--- config.mk ---
export PLATFORM = asap7
export DESIGN_NAME = wb_merge
export DESIGN_NICKNAME = d
export VERILOG_FILES = /design/src/rtl/wb_merge.sv
export SDC_FILE = /design/constraint.sdc
export NUM_CORES = 1
export LEC_CHECK = 0
export ABC_AREA = 1
export BUFFER_PORTS_ARGS = -buffer_cell BUFx2_ASAP7_75t_R
export CAP_MARGIN = 20
export CORE_UTILIZATION = 35
export CORNER = BC
export CTS_CLUSTER_SIZE = 25
export DETAILED_ROUTE_END_ITERATION = 8
export SYNTH_ARGS = -nofsm -noshare
export SYNTH_HDL_FRONTEND = slang
export SYNTH_SLANG_ARGS = --single-unit
--- constraint.sdc ---
# times in ps, capacitances in fF
create_clock -name clk -period 290 [get_ports clk]
set_clock_uncertainty 15 [all_clocks]
set_input_delay 58 -clock clk [delete_from_list [all_inputs] [get_ports clk]]
set_output_delay 58 -clock clk [all_outputs]
set_load 5 [all_outputs]
--- src/rtl/wb_merge.sv ---
// Writeback merge stage: single-cycle pipeline results bypass a small aux FIFO,
// which drains into the registered register-file write port when the pipeline is idle.
// Optional macro: WB_SQUASH_EN -- a pipeline write invalidates queued aux writes to the same register.
module wb_merge #(
  parameter int unsigned DEPTH = 4
) (
  input  logic        clk,
  input  logic        rst_n,
  input  logic        pipe_we,
  input  logic [4:0]  pipe_wrreg,
  input  logic [31:0] pipe_wrdata,
  input  logic        aux_valid,
  output logic        aux_ready,
  input  logic [4:0]  aux_wrreg,
  input  logic [31:0] aux_wrdata,
  input  logic [4:0]  chk1,
  input  logic [4:0]  chk2,
  input  logic [4:0]  chk3,
  output logic        pend1,
  output logic        pend2,
  output logic        pend3,
  output logic        regwrite,
  output logic [4:0]  wrreg,
  output logic [31:0] wrdata
);

  localparam int unsigned PW = (DEPTH > 1) ? $clog2(DEPTH) : 1;
  localparam int unsigned CW = PW + 1;

  logic [DEPTH-1:0] ent_valid;
  logic [DEPTH-1:0] valid_nxt;
  logic [4:0]       ent_reg  [DEPTH];
  logic [31:0]      ent_data [DEPTH];
  logic [PW-1:0]    rd_ptr;
  logic [PW-1:0]    wr_ptr;
  logic [CW-1:0]    count;

  logic pipe_hit;
  logic push;
  logic pop;

  // Ready depends only on occupancy so upstream never sees a drain-dependent path.
  assign aux_ready = (count != CW'(DEPTH));
  assign pipe_hit  = pipe_we && (pipe_wrreg != 5'd0);
  assign push      = aux_valid && aux_ready && (aux_wrreg != 5'd0);
  assign pop       = !pipe_hit && (count != CW'(0));

  // Next valid bits: popped slot freed, optional squash, then the newly pushed slot.
  always_comb begin
    valid_nxt = ent_valid;
    if (pop) valid_nxt[rd_ptr] = 1'b0;
`ifdef WB_SQUASH_EN
    if (pipe_hit) begin
      for (int i = 0; i < int'(DEPTH); i++) begin
        if (ent_reg[i] == pipe_wrreg) valid_nxt[i] = 1'b0;
      end
    end
`endif
    if (push) valid_nxt[wr_ptr] = 1'b1;
  end

  // FIFO control state: pointers, occupancy and per-entry valid bits.
  always_ff @(posedge clk or negedge rst_n) begin
    if (!rst_n) begin
      ent_valid <= '0;
      rd_ptr    <= '0;
      wr_ptr    <= '0;
      count     <= '0;
    end else begin
      ent_valid <= valid_nxt;
      if (pop)  rd_ptr <= rd_ptr + PW'(1);
      if (push) wr_ptr <= wr_ptr + PW'(1);
      case ({push, pop})
        2'b10:   count <= count + CW'(1);
        2'b01:   count <= count - CW'(1);
        default: count <= count;
      endcase
    end
  end

  // FIFO payload storage; contents are only meaningful while the valid bit is set.
  always_ff @(posedge clk) begin
    if (push) begin
      ent_reg[wr_ptr]  <= aux_wrreg;
      ent_data[wr_ptr] <= aux_wrdata;
    end
  end

  // Registered write port: pipeline first, else the FIFO head; address/data hold when idle.
  always_ff @(posedge clk or negedge rst_n) begin
    if (!rst_n) begin
      regwrite <= 1'b0;
      wrreg    <= 5'd0;
      wrdata   <= 32'd0;
    end else if (pipe_hit) begin
      regwrite <= 1'b1;
      wrreg    <= pipe_wrreg;
      wrdata   <= pipe_wrdata;
    end else if (pop && ent_valid[rd_ptr]) begin
      regwrite <= 1'b1;
      wrreg    <= ent_reg[rd_ptr];
      wrdata   <= ent_data[rd_ptr];
    end else begin
      regwrite <= 1'b0;
    end
  end

  // Pending flags over queued entries only; the output register is bypassed by the regfile.
  always_comb begin
    pend1 = 1'b0;
    pend2 = 1'b0;
    pend3 = 1'b0;
    for (int i = 0; i < int'(DEPTH); i++) begin
      if (ent_valid[i] && (ent_reg[i] == chk1)) pend1 = 1'b1;
      if (ent_valid[i] && (ent_reg[i] == chk2)) pend2 = 1'b1;
      if (ent_valid[i] && (ent_reg[i] == chk3)) pend3 = 1'b1;
    end
    if (chk1 == 5'd0) pend1 = 1'b0;
    if (chk2 == 5'd0) pend2 = 1'b0;
    if (chk3 == 5'd0) pend3 = 1'b0;
  end

endmodule
==> reports/qor.csv, run 1 <==
metric,value,unit
# DRC,0,
Cells after DPL,1390,
CP Launch Point,ent_reg[2][1]$_DFFE_PP_,
register bit total from synthesis,197,
Hold Path Class,input pin to async pin,
"area leader, netlist",DFFHQNx1,
RSZ-0062 raised after global routing,yes,
max_cap viols,0,
Worst VDD drop,15.17,mV
WP data arrival,214,ps
Clock Path Buffers,2,
status,"finished, final reports clean",
grt ovf,0,
Worst setup SP type,flop,
count of final hold-check violations,0,
Crit path buffers/inverters,1,
Initial Util,35.64,%
Num CTS Buffers,17,
Chip Width,23.11,um
CTS Sinks,197,
number of global-route vias before repair,9696,
CTS tree,built,
Post-synth top flop,DFFHQNx1,
Sequential Power Share,35.9,%
max reg flops,128,
via count,10370,
Yosys Warn Count,1,
Comb power frac,50.0,%
CP Cell Sequence,"XOR2x2, AND3x1, NAND2x1, NOR2x1, NOR2x1, AOI21x1, BUFx3",
share of cells above drive strength 1,36.26,%
Slew @ Worst Pin,132.3,ps
biggest cell delay along the critical path,51,ps
commonest cells in the netlist,"148 x DFFHQNx1, 114 x AOI21x1, 112 x NOR2x1",
most area-consuming cells after synthesis,"DFFHQNx1 28%, DFFASRHQNx1 12%, AOI21x1 8.5%, OA21x2 7.3%, NOR2x1 6.3%",
Die H,23.11,um
Vias/cell,6.874,
headroom to the max-slew limit,58.66,%
FP Rows,77,
slowest cell on the critical path,DFFHQNx2,
Final GP Congestion,0.5551,
r2r endpoint,wrdata[30]$_DFFE_PN0P_,
final setup vio count,0,
dpl cell area,168.3,um2
largest net degree at the start of global routing,41,
number of port buffers,134,
Crit path max-delay family,flip-flops,
CP required,217,ps
CTS root buf,BUFx4,
shortest period the worst path allows,287.0,ps
Mapped Cells,1106,
Finished Core Util,41.38,%
"Worst Setup Slack, final",3.008,ps
Clock Latency Late Sink,65,ps
Crit Path Class,flop to primary output,
1st-iter DRT viols,184,
dpl ws,30.42,ps
"FFs w/ async S/R, synth",24.87,%
die area,534.3,um2
CP Capture Type,primary output,
synthesis-to-layout area growth,16.12,%
Multi-input gate area,81.25,um2
sequential cell area,61.98,um2
"count leader, synth",DFFHQNx1,
flop-to-flop setup slack,43,ps
Max Freq,3484,MHz
sequential-to-total area share from yosys stat,39.56,%
Tot GR Track Use,7.779,%
Final HPWL DP,2362,um
Antenna Cells,0,
CTS H-tree depth,4,
routed length per instance,2.241,um
Pleak,100.9,nW
# IOs,135,
top-area cell type share of the netlist area,27.66,%
TNS Setup,0,ps
P_sw,2.696,mW
total internal power,3.958,mW
Nets,1434,
clock slew at reported path FFs,15,ps
Syn Area/Cell,0.1411,um2
first-pass GRT wire length,5238,um
sw frac,40.52,%
Final period util,98.96,%
CP max FO,4,
core footprint,437.8,um2
reg2reg path depth,9,
remaining antenna violation count after routing,0,
Max Slew Vio Count,0,
Clk pwr share,14.1,%
pwr/cell area,36720,nW/um2
post-route design area,181.2,um2
fin cells,1508,
crit-path most repeated cell,NOR2x1,
Filler cells,2185,
Mapped Area,156.0,um2
Reg-to-Reg Start,rd_ptr[0]$_DFFE_PN0P_,
Final Routed Wirelength,3380,um
DRT Pass-1 Iters,3,
synth unique cells,36,
==> stage by stage <==
step	hold WS (ps)	power [mW]
after detailed placement	20.44	5.667
after CTS	0.1020	6.693
after global routing	0.6996	6.893
final	0.1852	6.654
after floorplan	19.31	5.265
after global placement	20.34	5.641
==> power by group through the flow <==
stage | clock network (mW) | registers (mW) | logic [mW]
after floorplan | 0 | 2.32 | 2.95
after global placement | 0 | 2.44 | 3.20
after detailed placement | 0 | 2.44 | 3.23
after CTS | 0.954 | 2.39 | 3.35
after global routing | 0.983 | 2.42 | 3.49
final | 0.940 | 2.39 | 3.32
==> worst max path at each step <==
stage                                   end  slack [ps]  cells after the start
floorplan                             pend1          54                      6
global placement    ent_reg[1][1]$_DFFE_PP_          32                      9
detailed placement  ent_reg[1][1]$_DFFE_PP_          30                      9
CTS                                   pend1       -0.04                      7
global route                          pend1          -8                      7
finish                                pend1           3                      7
==> placed cells by master (no fill, tap or decap), drive strengths merged, types with 3 or more instances in the layout <==
cell         n
AND3         6
AND4         8
AO21        45
AOI21      114
BUF        279
DFFASRHQN   49
DFFHQN     148
INV        104
NAND2       90
NAND3       42
NOR2       113
OA21       111
OAI21       80
OAI22       38
OR3          6
OR4          3
TIEHI       49
XNOR2       37
XOR2        21
==> final cells by class <==
cell class,count,area share [%]
sequential,197,34.21
tap,154,2.478
multi-input combinational,725,44.85
timing repair buffer,256,11.60
inverter,95,2.342
clock inverter,9,0.4989
tie,49,1.183
clock buffer,23,2.841
==> per-layer routing <==
layer / track usage (%) / wire, um / share of wire (%)
M2: 19.04 / 1473 / 44
M3: 15.09 / 1617 / 48
M4: 1.602 / 183 / 5.4
M5: 2.279 / 106 / 3.1
M6: 0 / 0 / 0
M7: 0 / 0 / 0
==> what timing repair did <==
item / 4_1_cts / 5_1_grt
setup buffers: 19 / 0
gates resized for setup: 19 / 2
hold endpoints to repair: 185 / 1
hold buffers: 66 / 1
setup endpoints to repair: 3 / 3
pin swaps: 4 / 8
==> logic make-up after synthesis <==
logic type / after synthesis / synth area share [%]
AO/OA/AOI/OAI: 394 / 28.41
AND/OR/NAND/NOR: 273 / 17.69
flip-flops: 197 / 39.56
buffers and inverters: 183 / 8.354
XOR/XNOR: 58 / 5.962
other: 1 / 0.02803
(Power assumes the default switching activity.)
==> run 2: changes to the inputs <==
--- a/config.mk
+++ b/config.mk
@@ -8,6 +8,7 @@
 export ABC_AREA = 1
 export BUFFER_PORTS_ARGS = -buffer_cell BUFx2_ASAP7_75t_R
 export CAP_MARGIN = 20
+export CORE_MARGIN = 1.2
 export CORE_UTILIZATION = 35
 export CORNER = BC
 export CTS_CLUSTER_SIZE = 25
==> run 2 against run 1 <==
Net effect: largest cell class unchanged; via count fell by 0.51%; clock-buffer cell count rose by 3; setup slack better by 0.16 ps.
==> reports/qor.csv, run 2 (synthesis gave the netlist of run 1 again) <==
metric,value,unit,change
CTS tree,built,,
remaining antenna violation count after routing,0,,unchanged
share of cells above drive strength 1,36.24,%,about the same
CTS root buf,BUFx4,,
RSZ-0062 raised after global routing,yes,,
CP max FO,4,,unchanged
pwr/cell area,37120,nW/um2,+1.1%
headroom to the max-slew limit,54.76,%,-3.9 points
Crit Path Class,flop to primary output,,
count of final hold-check violations,0,,unchanged
Antenna Cells,0,,unchanged
routed length per instance,2.218,um,-1.0%
die area,552.9,um2,+3.5%
Final period util,98.91,%,about the same
Final HPWL DP,2394,um,+1.4%
FP Rows,77,,unchanged
final setup vio count,0,,unchanged
CP required,217,ps,about the same
M4 wire len,174,um,-4.9%
TNS Setup,0,ps,unchanged
CTS H-tree depth,4,,unchanged
wire length on M2,1466,um,-0.48%
Clock Path Buffers,2,,unchanged
Clock Latency Late Sink,64,ps,about the same
via count,10310,,-0.51%
Hold Path Class,input pin to flop,,
Worst setup SP type,flop,,
Vias/cell,6.834,,-0.58%
M3 routed WL,1578,um,-2.4%
Chip Width,23.51,um,+1.7%
DRT Pass-1 Iters,4,,+1
most frequent cells in the layout,"201 x BUFx2, 131 x DFFHQNx1, 114 x AOI21x1",,
# IOs,135,,unchanged
"most common cell after layout, fill and taps aside",BUFx2,,
max_cap viols,0,,unchanged
clock slew at reported path FFs,17,ps,+2 ps
Pleak,100.2,nW,-0.76%
overall power,6.722,mW,+1.0%
CP Capture Type,primary output,,
sequential cell area,61.98,um2,unchanged
Final GP Congestion,0.5592,,+0.74%
Slew @ Worst Pin,144.8,ps,+12.46 ps
1st-iter DRT viols,137,,-26%
core footprint,437.8,um2,unchanged
Multi-input gate area,81.25,um2,unchanged
CTS Sinks,197,,unchanged
first-pass GRT wire length,5240,um,about the same
synthesis-to-layout area growth,16.03,%,about the same
Final Routed Wirelength,3347,um,-0.98%
# DRC,0,,unchanged
shortest period the worst path allows,286.8,ps,-0.1621 ps
largest net degree at the start of global routing,45,,+9.8%
number of global-route vias before repair,9669,,-0.28%
Initial Util,35.64,%,unchanged
number of port buffers,134,,unchanged
Tot GR Track Use,7.383,%,-0.40 points
status,"finished, final reports clean",,
Max Slew Vio Count,0,,unchanged
Die H,23.51,um,+1.7%
grt ovf,0,,unchanged
Highest Signal Layer,M5,,
WP data arrival,214,ps,about the same
Max Freq,3486,MHz,about the same
Num CTS Buffers,17,,unchanged
Filler cells,2199,,+0.64%
Finished Core Util,41.35,%,about the same
Nets,1435,,+0.070%
Worst VDD drop,9.686,mV,-36%
max reg flops,128,,unchanged
==> run 2: layout make-up <==
class | instances | share of cell area [%]
clock buffer | 26 | 3.358
sequential | 197 | 34.23
inverter | 95 | 2.335
clock inverter | 6 | 0.2738
multi-input combinational | 725 | 44.88
timing repair buffer | 257 | 11.26
tie | 49 | 1.184
tap | 154 | 2.480
==> run 2: critical path, stage by stage, from the launching register on <==
cell      delay, ps
DFFHQNx2         50
XOR2x2           28
AND3x1           18
NAND2x1           8
NOR2x1            8
NOR2x1            8
AOI21x1           9
BUFx3            18
==> run 2: path summary, 6_finish.rpt <==
kind	cells past startpoint	start	end	slack [ps]
max	7	ent_reg[2][1]$_DFFE_PP_	pend1	3
min	4	pipe_wrdata[7]	wrdata[7]$_DFFE_PN0P_	3
max reg2reg	8	rd_ptr[0]$_DFFE_PN0P_	wrdata[14]$_DFFE_PN0P_	22
min reg2reg	1	ent_data[0][31]$_DFFE_PP_	ent_data[0][31]$_DFFE_PP_	21
max in group asynchronous	4	rst_n	wrreg[2]$_DFFE_PN0P_	180
min in group asynchronous	3	rst_n	wrdata[17]$_DFFE_PN0P_	14
==> run 2: per-stage QoR <==
step | std cells | hold WS [ps] | cell area [um2] | worst slack (ps)
4_1_cts | 1498 | 0.09070 | 180.2 | -1.395
2_1_floorplan | 1154 | 19.31 | 158.1 | 53.99
3_5_place_dp | 1386 | 20.62 | 167.2 | 25.01
6_report | 1509 | 2.692 | 181.1 | 3.170
5_1_grt | 1509 | 0.2722 | 181.1 | -9.316
3_3_place_gp | 1386 | 20.18 | 167.2 | 27.23
==> run 2: per-layer routing <==
metal	vias to the layer above	global-route usage, %
M7	-	0
M6	0	0
M5	0	2.190
M4	100	1.874
M3	363	14.20
M2	5766	17.86
M1	4084	-
==> run 2: power breakdown <==
group | internal (mW) | switching [mW] | total, mW
Clock | 0.609 | 0.393 | 1.00
Combinational | 1.52 | 1.82 | 3.34
Sequential | 1.93 | 0.450 | 2.38
Total | 4.05 | 2.67 | 6.72
==> run 2: what timing repair did <==
| item | 4_1_cts | 5_1_grt |
|---|---|---|
| gates resized for setup | 20 | 0 |
| hold buffers | 59 | 10 |
| endpoints found under the hold margin | 184 | 10 |
| pin swaps | 2 | 10 |
| setup buffers | 21 | 1 |
| endpoints found under the setup margin | 3 | 3 |
